$ cat config.mk
export PLATFORM = asap7
export DESIGN_NAME = itu_scheduler
export DESIGN_NICKNAME = d
export VERILOG_FILES = /design/src/rtl/itu_scheduler.sv
export SDC_FILE = /design/constraint.sdc
export NUM_CORES = 1
export LEC_CHECK = 0
export ABC_AREA = 0
export ABC_CLOCK_PERIOD_IN_PS = 480
export BUFFER_PORTS_ARGS = -buffer_cell BUFx4_ASAP7_75t_R
export CAP_MARGIN = 20
export CORE_ASPECT_RATIO = 0.75
export CORE_MARGIN = 1
export CORE_UTILIZATION = 62
export CORNER = WC
export CTS_CLUSTER_SIZE = 25
export DETAILED_ROUTE_END_ITERATION = 16
export GPL_TIMING_DRIVEN = 0
export PLACE_DENSITY = 0.92
export SLEW_MARGIN = 0
export SYNTH_ARGS = -nofsm -noshare
export SYNTH_HDL_FRONTEND = slang
export SYNTH_SLANG_ARGS = --single-unit
$ cat constraint.sdc
# times in ps, capacitances in fF
create_clock -name clk_i -period 480 [get_ports clk_i]
set_clock_uncertainty 20 [all_clocks]
set_input_delay 96 -clock clk_i [delete_from_list [all_inputs] [get_ports clk_i]]
set_output_delay 96 -clock clk_i [all_outputs]
set_load 3 [all_outputs]
$ cat src/rtl/itu_scheduler.sv
// Integer-unit writeback scheduler.
// Tracks future writeback-port usage in a reservation shift register so that ALU, MUL and DIV
// results never collide on the shared writeback port, and sequences the iterative divider.
module itu_scheduler #(
   parameter int unsigned MUL_LATENCY = 3,
   parameter int unsigned DIV_LATENCY = 34
) (
   input  logic       clk_i,
   input  logic       rst_i,
   input  logic       flush_i,
   input  logic       issue_valid_i,
   input  logic [2:0] issue_unit_i,
   output logic       issue_ready_o,
   output logic       alu_valid_o,
   output logic       mul_valid_o,
   output logic       div_valid_o,
   output logic       div_abort_o,
   output logic       div_busy_o,
   output logic       wb_valid_o,
   output logic [2:0] wb_select_o
);

   // Unit encodings, ALU in the MSB.
   localparam logic [2:0] UnitAlu = 3'b100;
   localparam logic [2:0] UnitMul = 3'b010;
   localparam logic [2:0] UnitDiv = 3'b001;

   localparam int unsigned CntW = (DIV_LATENCY > 2) ? $clog2(DIV_LATENCY) : 1;

   typedef enum logic [0:0] {
      StIdle,
      StBusy
   } div_state_e;

   // Slot k describes the writeback k cycles from now.
   logic [DIV_LATENCY-1:0]      slot_valid_q;
   logic [DIV_LATENCY-1:0][2:0] slot_tag_q;

   div_state_e      div_state_q;
   logic [CntW-1:0] div_cnt_q;

   logic target_free;
   logic dispatch;

   assign div_busy_o  = (div_state_q == StBusy);
   assign div_abort_o = flush_i & div_busy_o;

   assign wb_valid_o  = slot_valid_q[0];
   assign wb_select_o = slot_tag_q[0];

   // Acceptance: the slot that will shift into r[L-1] must be free; non-one-hot codes never match.
   always_comb begin
      target_free = 1'b0;
      case (issue_unit_i)
         UnitAlu: target_free = ~slot_valid_q[1];
         UnitMul: target_free = ~slot_valid_q[MUL_LATENCY];
         // r[DIV_LATENCY] is always free, so only the iterative divider itself can block.
         UnitDiv: target_free = ~div_busy_o;
         default: target_free = 1'b0;
      endcase
      issue_ready_o = ~flush_i & target_free;
   end

   assign dispatch    = issue_valid_i & issue_ready_o;
   assign alu_valid_o = dispatch & issue_unit_i[2];
   assign mul_valid_o = dispatch & issue_unit_i[1];
   assign div_valid_o = dispatch & issue_unit_i[0];

   // Reservation shift register: advance one slot per cycle, then insert the new dispatch.
   always_ff @(posedge clk_i) begin
      if (rst_i) begin
         slot_valid_q <= '0;
         slot_tag_q   <= '0;
      end else if (flush_i) begin
         slot_valid_q <= '0;
         slot_tag_q   <= '0;
      end else begin
         for (int k = 0; k < int'(DIV_LATENCY) - 1; k++) begin
            slot_valid_q[k] <= slot_valid_q[k+1];
            slot_tag_q[k]   <= slot_tag_q[k+1];
         end
         slot_valid_q[DIV_LATENCY-1] <= 1'b0;
         slot_tag_q[DIV_LATENCY-1]   <= 3'b000;

         // The checked slot was free, so overwriting the shifted-in value loses nothing.
         if (alu_valid_o) begin
            slot_valid_q[0] <= 1'b1;
            slot_tag_q[0]   <= UnitAlu;
         end
         if (mul_valid_o) begin
            slot_valid_q[MUL_LATENCY-1] <= 1'b1;
            slot_tag_q[MUL_LATENCY-1]   <= UnitMul;
         end
         if (div_valid_o) begin
            slot_valid_q[DIV_LATENCY-1] <= 1'b1;
            slot_tag_q[DIV_LATENCY-1]   <= UnitDiv;
         end
      end
   end

   // Divider sequencer: busy from the cycle after dispatch through the DIV writeback cycle.
   always_ff @(posedge clk_i) begin
      if (rst_i) begin
         div_state_q <= StIdle;
         div_cnt_q   <= '0;
      end else if (flush_i) begin
         div_state_q <= StIdle;
         div_cnt_q   <= '0;
      end else begin
         case (div_state_q)
            StIdle: begin
               if (div_valid_o) begin
                  div_state_q <= StBusy;
                  div_cnt_q   <= CntW'(DIV_LATENCY - 1);
               end
            end
            StBusy: begin
               if (div_cnt_q != '0) begin
                  div_cnt_q <= div_cnt_q - 1'b1;
               end else if (wb_select_o == UnitDiv) begin
                  // Counter expiry lines up with the DIV result sitting in r[0].
                  div_state_q <= StIdle;
               end
            end
            default: begin
               div_state_q <= StIdle;
               div_cnt_q   <= '0;
            end
         endcase
      end
   end

endmodule

==> flow_summary.toml, run 1 <==
[routing]
firstDrtPassIters = 4
wl_per_cell_um = 1.440
wl_um = 337
vias_per_cell = 5.791
ant_nets = 0
drc_errors = 0
vias = 1355
drtIter0Drc = 18

[clock_network]
cts.sinks = 48
numCtsBuffers = 5
cts.clk_slew.worst_paths_ps = 67
insertion_delay_ps = 83
root_buffer = "BUFx2"
clk_path_buf_depth = 2
cts_tree = "built"
cts-htree-levels = 2
postCtsHoldBufs = 0

[sta]
rsz0062_at_grt = "no"
slew_headroom_pct = 76.41
period_needed_ps = 469.4
maxSlewViolCount = 0
finalSetupViolations = 0
period_share_pct = 97.78
tns_ps = 0
hold_violations = 0
worst_pin_slew_ps = 75.49
clock.fmax_ghz = 2.131

[synth]
synth_area_leaders = "DFFHQNx1, NOR2x1, INVx1, OA21x2, AND3x1"
synth_most_common_cell = "DFFHQNx1"
ys_seq_area_share_pct = 57.94
yosys_warnings = 1
synth_top_cell_area_share_pct = 57.94
ys_ff_latch = 48
synth_cell_types = 25
async_flop_share_pct = 0
synth_area_per_cell_sq_um = 0.1473
yosys.area.top_type = "DFFHQNx1"
synth_ff_type = "DFFHQNx1"
synthesis.area_sq_um = 24.16
synthCells = 164
syn-num-nets = 171
synth_commonest_cells = "DFFHQNx1, NOR2x1, INVx1, AND3x1, OA21x2"

[placed_design]
port_buffers = 16
placed_area_sq_um = 26.90
place_congestion = 0.5685
place_hpwl_um = 241.3

[critical_path]
rr_worst_depth = 5
crit_slowest_cell = "DFFHQNx1"
cp_top_family = "flip-flops"
r2r_slack_ps = 155
path_class = "reg2out"
crit_path_end_kind = "output port"
r2r-end = "div_cnt_q[2]$_SDFFE_PP0P_"
worstPathCellList = "BUFx6f -> AND4x2 -> OR3x1 -> AND2x2 -> BUFx6f"
cp-endpoint = "issue_ready_o"
setup.worst_path.start = "div_busy_o$_SDFF_PP0_"
max_stage_delay_ps = 104
crit_path_max_fanout = 8
path_depth = 5
worstPathArrival_ps = 353
critPathLaunchType = "register"
cp_common_cell = "BUFx6f"
cp_num_buf_inv = 2
cp.required_ps = 364
reg2reg_from = "div_busy_o$_SDFF_PP0_"

[grt]
grt-ovfl-total = 0
grt_pass1_wl_um = 580
grt_start_max_net_pins = 16
grt_pass1_vias = 1336
grt.total_usage_pct = 6.912

[layout]
finalCoreUtilization_pct = 77.59
fill_cells = 143
design_area_sq_um = 28.37
antenna_cells = 0
synthToLayoutAreaGrowth_pct = 17.44
drive_gt1_share_pct = 36.22
final_nets = 202

[die]
fp.dieW_um = 9.207
rows = 19
die_y_um = 7.405
initial_core_util_pct = 66.07
die_area_sq_um = 68.18
core_area_sq_um = 36.57
io_pins = 17

[power_and_ir_drop]
p_int_mw = 0.1093
power_switching_mw = 0.03360
ir_drop_v = 0.001941
power.share.clock_pct = 29.6
cellLeakagePower_nw = 366.3
p_per_area_nw_per_um2 = 5051
sw_frac_of_total_pct = 23.45
pwr-share-comb_pct = 5.6
seqPwrFrac_pct = 64.8

[flow_run]
maxCapViolations = 0

[status]
status = "finished clean"

[hold_path]
worst_hold_path_type = "reg2reg"
through the flow:
stage | total power [mW] | instances | setup WS, ps | hold WS (ps)
after floorplan | 0.1020 | 164 | 90.80 | 51.27
after global placement | 0.1043 | 218 | 13.74 | 52.01
after detailed placement | 0.1045 | 218 | 9.397 | 52.32
after CTS | 0.1434 | 228 | 2.523 | 44.85
after global routing | 0.1465 | 234 | 0.5496 | 44.43
final | 0.1433 | 234 | 10.64 | 44.97
area by class of cell:
cell class / instances / area, sq um / area share [%]
inverter: 22 / 1.064 / 3.751
buffer: 10 / 0.8748 / 3.083
multi-input combinational: 84 / 8.369 / 29.50
tap: 38 / 1.108 / 3.905
clock inverter: 2 / 0.1750 / 0.6166
timing repair buffer: 24 / 2.304 / 8.119
clock buffer: 6 / 0.4811 / 1.696
sequential: 48 / 14.00 / 49.33
timing repair:
action,in CTS,in global routing
pin swaps,1,2
resized for setup,4,4
setup buffers,2,6
cloned,0,0
setup endpoints to repair,2,4
how the worst min path moves through the flow:
| stage | slack (ps) | end | startpoint | depth (start not counted) |
|---|---|---|---|---|
| finish | 45 | slot_valid_q[9]$_SDFF_PP0_ | slot_valid_q[10]$_SDFF_PP0_ | 1 |
| global route | 44 | slot_valid_q[7]$_SDFF_PP0_ | slot_valid_q[8]$_SDFF_PP0_ | 1 |
| CTS | 45 | slot_valid_q[7]$_SDFF_PP0_ | slot_valid_q[8]$_SDFF_PP0_ | 1 |
| detailed placement | 52 | slot_valid_q[7]$_SDFF_PP0_ | slot_valid_q[8]$_SDFF_PP0_ | 1 |
| global placement | 52 | slot_tag_q[4]$_SDFF_PP0_ | slot_tag_q[7]$_SDFF_PP0_ | 1 |
| floorplan | 51 | slot_valid_q[10]$_SDFF_PP0_ | slot_valid_q[11]$_SDFF_PP0_ | 1 |
power by group through the flow:
stage / combinational, mW / sequential (mW) / clock (mW)
detailed placement: 0.00755 / 0.0969 / 0
global route: 0.00831 / 0.0930 / 0.0452
CTS: 0.00773 / 0.0929 / 0.0427
floorplan: 0.00512 / 0.0969 / 0
global placement: 0.00741 / 0.0969 / 0
finish: 0.00800 / 0.0929 / 0.0424
worst register-to-register path, stage by stage (launching register included):
cell and delay, ps:
DFFHQNx1 104, BUFx6f 41, BUFx2 35, AOI211x1 38, AND2x2 44, OA21x2 31
sequential cells by signal, indices dropped and copies added, names as in the netlist:
| signal | cells |
|---|---|
| div_busy_o | 1 |
| div_cnt_q | 6 |
| slot_tag_q | 4 |
| slot_valid_q | 34 |
| wb_select_o | 3 |
metal layers:
metal  vias to the layer above  track usage [%]  share of wire (%)  wire length, um
M7                           -                0                  0                0
M6                           0                0                  0                0
M5                           0            2.573                4.7               16
M4                          23            3.011                7.1               24
M3                          67            13.42                 46              156
M2                         691            14.95                 42              140
M1                         574                -                  -                -
cells by family (layout without fill, tap and decap cells):
logic type,count (synthesis),count (layout),share of synthesized area [%]
DFF,48,48,57.94
AOI/OAI and AO/OA,18,18,9.294
and+or+nand+nor,66,66,25.11
buffers and inverters,32,64,7.664
layout by cell type, fill, tap and decap left out, types with 2 or more instances in the layout:
cell      instances
BUFx2            15
BUFx4f            2
NOR2x1           37
AOI21x1           2
DFFHQNx1         48
OA31x2            2
INVx2             2
OA211x2           3
AND2x2            5
BUFx4            14
BUFx3             7
OA21x2            7
AND4x1            3
OR3x1             4
NAND2x1           2
BUFx6f            2
AND4x2            3
INVx1            19
AND3x1            7
(Power assumes the default switching activity.)
==> run 2, diff against run 1 <==
--- a/config.mk
+++ b/config.mk
@@ -6,17 +6,17 @@
 export NUM_CORES = 1
 export LEC_CHECK = 0
 export ABC_AREA = 0
-export ABC_CLOCK_PERIOD_IN_PS = 480
+export ABC_CLOCK_PERIOD_IN_PS = 450
 export BUFFER_PORTS_ARGS = -buffer_cell BUFx4_ASAP7_75t_R
 export CAP_MARGIN = 20
 export CORE_ASPECT_RATIO = 0.75
 export CORE_MARGIN = 1
-export CORE_UTILIZATION = 62
+export CORE_UTILIZATION = 58
 export CORNER = WC
 export CTS_CLUSTER_SIZE = 25
 export DETAILED_ROUTE_END_ITERATION = 16
 export GPL_TIMING_DRIVEN = 0
-export PLACE_DENSITY = 0.92
+export PLACE_DENSITY = 0.88
 export SLEW_MARGIN = 0
 export SYNTH_ARGS = -nofsm -noshare
 export SYNTH_HDL_FRONTEND = slang
==> constraint.sdc (replaced) <==
# times in ps, capacitances in fF
create_clock -name clk_i -period 450 [get_ports clk_i]
set_clock_uncertainty 20 [all_clocks]
set_input_delay 90 -clock clk_i [delete_from_list [all_inputs] [get_ports clk_i]]
set_output_delay 90 -clock clk_i [all_outputs]
set_load 3 [all_outputs]
==> flow_summary.toml, run 2 (synthesized netlist as in run 1, its figures left out) <==
[clock_network]
root_buffer = "BUFx2"
cts.clk_slew.worst_paths_ps = 67
insertion_delay_ps = 85
numCtsBuffers = 5
clk_path_buf_depth = 2
postCtsHoldBufs = 0
cts.sinks = 48
cts-htree-levels = 2
cts_tree = "built"

[critical_path]
crit_path_end_kind = "output port"
critPathLaunchType = "register"
crit_path_max_fanout = 2
max_stage_delay_ps = 102
crit_slowest_cell = "DFFHQNx1"
worstPathCellList = "BUFx6f -> AND4x2 -> OR3x1 -> AND2x2 -> BUFx6f"
cp_common_cell = "BUFx6f"
path_class = "reg2out"
worstPathArrival_ps = 352
cp.required_ps = 340

[sta]
tns_ps = -11.65
hold_violations = 0
period_needed_ps = 461.7
slew_headroom_pct = 76.46
period_share_pct = 102.6
fin_ws_ps = -11.65
maxSlewViolCount = 0
finalSetupViolations = 1
worst_pin_slew_ps = 75.33
clock.fmax_ghz = 2.166
rsz0062_at_grt = "yes"

[routing]
wl_per_cell_um = 1.498
wl_um = 355
wl_m3_um = 173
drtIter0Drc = 18
vias_per_cell = 5.848
wl_m4_um = 25
firstDrtPassIters = 4
ant_nets = 0
vias = 1386
drt-m2-wl_um = 141
drc_errors = 0

[placed_design]
place_congestion = 0.5411
place_hpwl_um = 248.2
dp_cells = 220
post-place-ws_ps = -10.31
placed_area_sq_um = 26.96
port_buffers = 16

[layout]
final_nets = 203
largest_reg_flops = 34
layout_commonest_cell = "DFFHQNx1"
design_area_sq_um = 29.34
drive_gt1_share_pct = 37.56
synthToLayoutAreaGrowth_pct = 21.42
fill_cells = 182
largest_registers = "slot_valid_q x34, div_cnt_q x6, slot_tag_q x4"
top_register = "slot_valid_q"
multi_input_area_sq_um = 8.384
mostFrequentLayoutCells = "DFFHQNx1, NOR2x1, INVx1, BUFx2, BUFx4"
seq_area_sq_um = 14.00
antenna_cells = 0
instances_no_fill = 237

[grt]
grt_pass1_vias = 1312
grt_start_max_net_pins = 16
grt-ovfl-total = 0
grt_pass1_wl_um = 587
grt.total_usage_pct = 6.667

[die]
die_y_um = 7.589
core_area_sq_um = 39.95
io_pins = 17
rows = 20
fp.dieW_um = 9.452
initial_core_util_pct = 60.47
die_area_sq_um = 71.73

[power_and_ir_drop]
cellLeakagePower_nw = 390.7
ir_drop_v = 0.002418
p_per_area_nw_per_um2 = 6347
total_power_mw = 0.1862

[hold_path]
worst_hold_path_type = "reg2reg"

[status]
violations = "setup timing"
status = "finished with violations"

[flow_run]
maxCapViolations = 0
run 2: cell types whose count changed in the layout (fill, tap and decap cells not counted):
| cell | before | now |
|---|---|---|
| AND4x1 | 3 | 2 |
| AND4x2 | 3 | 4 |
| BUFx2 | 15 | 17 |
| BUFx24 | 0 | 2 |
| BUFx3 | 7 | 6 |
| BUFx4 | 14 | 12 |
| BUFx4f | 2 | 1 |
| BUFx6f | 2 | 5 |
| INVx1 | 19 | 18 |
| INVx2 | 2 | 3 |
| INVx3 | 1 | 0 |
| INVx5 | 1 | 0 |
run 2: worst max-delay path, delay by kind of cell (launching register included):
family | cells | cell delay [ps]
buf+inv | 2 | 64
flops | 1 | 102
simple gates | 3 | 99
run 2: power by group:
part           switching [mW]  internal [mW]  leakage [nW]
Combinational         0.00484        0.00378           244
Sequential          0.0000900         0.0989           120
Clock                  0.0312         0.0470          26.4
run 2: what timing repair did:
item | in CTS | in global routing
gates cloned | 0 | 0
endpoints found under the setup margin | 4 | 5
setup buffers | 8 | 2
pin swaps | 4 | 4
gates resized for setup | 9 | 6
hold endpoints to repair | 0 | 0
run 2: path summary, 6_finish.rpt:
check	startpoint	cells after the start	end	slack (ps)
max	div_busy_o$_SDFF_PP0_	5	issue_ready_o	-12
min	slot_valid_q[19]$_SDFF_PP0_	1	slot_valid_q[18]$_SDFF_PP0_	43
max reg2reg	div_busy_o$_SDFF_PP0_	5	div_cnt_q[3]$_SDFFE_PP0P_	108
min reg2reg	slot_valid_q[19]$_SDFF_PP0_	1	slot_valid_q[18]$_SDFF_PP0_	43
run 2: cell type report:
class	count	share of cell area, %
Inverter	22	3.678
Tap cell	40	3.976
Clock buffer	8	4.622
Buffer	9	2.684
Timing Repair Buffer	26	8.748
Sequential cell	48	47.71
Multi-Input combinational cell	84	28.58
run 2: per-stage QoR:
step	hold WS, ps	utilization (%)
after floorplan	51.27	-
after global placement	52.14	67.48
after detailed placement	52.06	67.48
after CTS	42.71	72.74
after global routing	39.58	73.43
final	43.21	73.43
run 2: layer usage:
layer / GRT usage [%] / vias to the layer above / share of wire (%)
M7: 0 / - / 0
M6: 0 / 0 / 0
M5: 3.129 / 0 / 3.9
M4: 2.418 / 18 / 7.0
M3: 12.80 / 70 / 49
M2: 14.52 / 722 / 40
M1: - / 576 / -
==> run 3, diff against run 2 <==
--- a/config.mk
+++ b/config.mk
@@ -6,17 +6,18 @@
 export NUM_CORES = 1
 export LEC_CHECK = 0
 export ABC_AREA = 0
-export ABC_CLOCK_PERIOD_IN_PS = 450
 export BUFFER_PORTS_ARGS = -buffer_cell BUFx4_ASAP7_75t_R
 export CAP_MARGIN = 20
+export CELL_PAD_IN_SITES_DETAIL_PLACEMENT = 0
+export CELL_PAD_IN_SITES_GLOBAL_PLACEMENT = 1
 export CORE_ASPECT_RATIO = 0.75
 export CORE_MARGIN = 1
-export CORE_UTILIZATION = 58
+export CORE_UTILIZATION = 47
 export CORNER = WC
 export CTS_CLUSTER_SIZE = 25
 export DETAILED_ROUTE_END_ITERATION = 16
 export GPL_TIMING_DRIVEN = 0
-export PLACE_DENSITY = 0.88
+export PLACE_DENSITY = 0.87
 export SLEW_MARGIN = 0
 export SYNTH_ARGS = -nofsm -noshare
 export SYNTH_HDL_FRONTEND = slang
==> flow_summary.toml, run 3 (synthesized netlist as in run 1, its figures left out) <==
[sta]
maxSlewViolCount = 0
slew_headroom_pct = 76.70
finalSetupViolations = 1
period_needed_ps = 459.1
fin_ws_ps = -9.124
worst_pin_slew_ps = 74.57
hold_violations = 0
rsz0062_at_grt = "yes"
clock.fmax_ghz = 2.178
hold_ws_ps = 42.32
period_share_pct = 102.0

[clock_network]
cts-htree-levels = 2
insertion_delay_ps = 85
cts_tree = "built"
cts.sinks = 48
root_buffer = "BUFx2"
numCtsBuffers = 5
cts.clk_slew.worst_paths_ps = 69
clk_path_buf_depth = 2

[critical_path]
rr_worst_depth = 6
worstPathCellList = "BUFx6f -> AND4x2 -> OR3x1 -> AND2x2 -> BUFx6f"
crit_path_end_kind = "output port"
worstPathArrival_ps = 349
r2r-end = "div_cnt_q[3]$_SDFFE_PP0P_"
r2r_slack_ps = 121
cp.required_ps = 340
max_stage_delay_ps = 101
path_class = "reg2out"
reg2reg_from = "div_busy_o$_SDFF_PP0_"
cp_common_cell = "BUFx6f"
crit_path_max_fanout = 3
critPathLaunchType = "register"
crit_slowest_cell = "DFFHQNx1"

[placed_design]
place_congestion = 0.5385
post-place-ws_ps = -7.559
port_buffers = 16
place_hpwl_um = 247.6

[die]
die_y_um = 8.209
core_area_sq_um = 48.76
initial_core_util_pct = 49.55
die_area_sq_um = 84.37
rows = 22
io_pins = 17
fp.dieW_um = 10.28

[hold_path]
min_path_cells = 1
holdPathEnd = "slot_valid_q[7]$_SDFF_PP0_"
hp-start = "slot_valid_q[8]$_SDFF_PP0_"
worst_hold_path_type = "reg2reg"

[layout]
layout_commonest_cell = "DFFHQNx1"
mostFrequentLayoutCells = "DFFHQNx1, NOR2x1, INVx1, BUFx2, BUFx4"
synthToLayoutAreaGrowth_pct = 21.91
largest_registers = "slot_valid_q x34, div_cnt_q x6, slot_tag_q x4"
multi_input_area_sq_um = 8.384
top_register = "slot_valid_q"
seq_area_sq_um = 14.00
antenna_cells = 0
drive_gt1_share_pct = 37.56
fill_cells = 232
final_nets = 203
largest_reg_flops = 34

[routing]
drtIter0Drc = 6
firstDrtPassIters = 4
vias_per_cell = 5.627
ant_nets = 0
drc_errors = 0
wl_per_cell_um = 1.398
vias = 1356
wl_um = 337

[flow_run]
maxCapViolations = 0

[grt]
grt_pass1_vias = 1324
grt.total_usage_pct = 5.506
grt-ovfl-total = 0
grt_start_max_net_pins = 16
grt_pass1_wl_um = 585

[status]
status = "finished with violations"
violations = "setup timing"

[power_and_ir_drop]
ir_drop_v = 0.002450
p_per_area_nw_per_um2 = 6323
cellLeakagePower_nw = 390.7
==> run 3: what timing repair did <==
| item | in CTS | in global routing |
|---|---|---|
| gates cloned | 0 | 0 |
| hold buffers | 0 | 0 |
| setup buffers | 8 | 2 |
| resized for setup | 10 | 5 |
| pin swaps | 3 | 4 |
| setup endpoints to repair | 4 | 5 |
==> run 3: layout make-up <==
class	count	area share (%)
plain buffers	9	2.673
clock buffers	8	4.604
inverters	22	3.663
multi-input cells	84	28.47
flip-flops and latches	48	47.52
well taps	44	4.356
repair buffers	26	8.713
==> run 3: worst max-delay path, delay by kind of cell, from the launching register on <==
family | cells | cell delay, ps
DFF | 1 | 101
buffers and inverters | 2 | 65
and+or+nand+nor | 3 | 98
==> run 3: routing by layer <==
metal / vias to the layer above / routed length, um / track usage, %
M1: 576 / - / -
M2: 698 / 138 / 11.63
M3: 60 / 162 / 10.50
M4: 20 / 23 / 2.757
M5: 2 / 12 / 2.134
M6: 0 / 0 / 0
M7: - / 0 / 0
==> run 3: report_power, final <==
part	switching (mW)	total, mW	internal, mW
clock	0.0313	0.0783	0.0470
sequential	0.0000847	0.0991	0.0989
combinational	0.00483	0.00883	0.00376
==> run 3: per-stage QoR <==
| stage | power [mW] | cell area (sq um) | utilization [%] | setup TNS, ps | std cells |
|---|---|---|---|---|---|
| 6_report | 0.1862 | 29.45 | 60.41 | -9.124 | 241 |
| 5_1_grt | 0.1896 | 29.45 | 60.41 | -30.42 | 241 |
| 4_1_cts | 0.1865 | 29.19 | 59.87 | -9.860 | 239 |
| 3_5_place_dp | 0.1115 | 27.08 | 55.53 | -7.559 | 224 |
| 3_3_place_gp | 0.1113 | 27.08 | 55.53 | -5.554 | 224 |
| 2_1_floorplan | 0.1088 | 24.16 | - | 0 | 164 |
==> run 3: worst max-delay path by stage <==
| stage | start | to | cells after the start |
|---|---|---|---|
| detailed placement | issue_unit_i[1] | alu_valid_o | 6 |
| global route | slot_valid_q[1]$_SDFF_PP0_ | issue_ready_o | 5 |
| finish | div_busy_o$_SDFF_PP0_ | issue_ready_o | 5 |
| floorplan | issue_unit_i[1] | alu_valid_o | 4 |
| global placement | issue_unit_i[1] | alu_valid_o | 6 |
| CTS | slot_valid_q[1]$_SDFF_PP0_ | issue_ready_o | 5 |
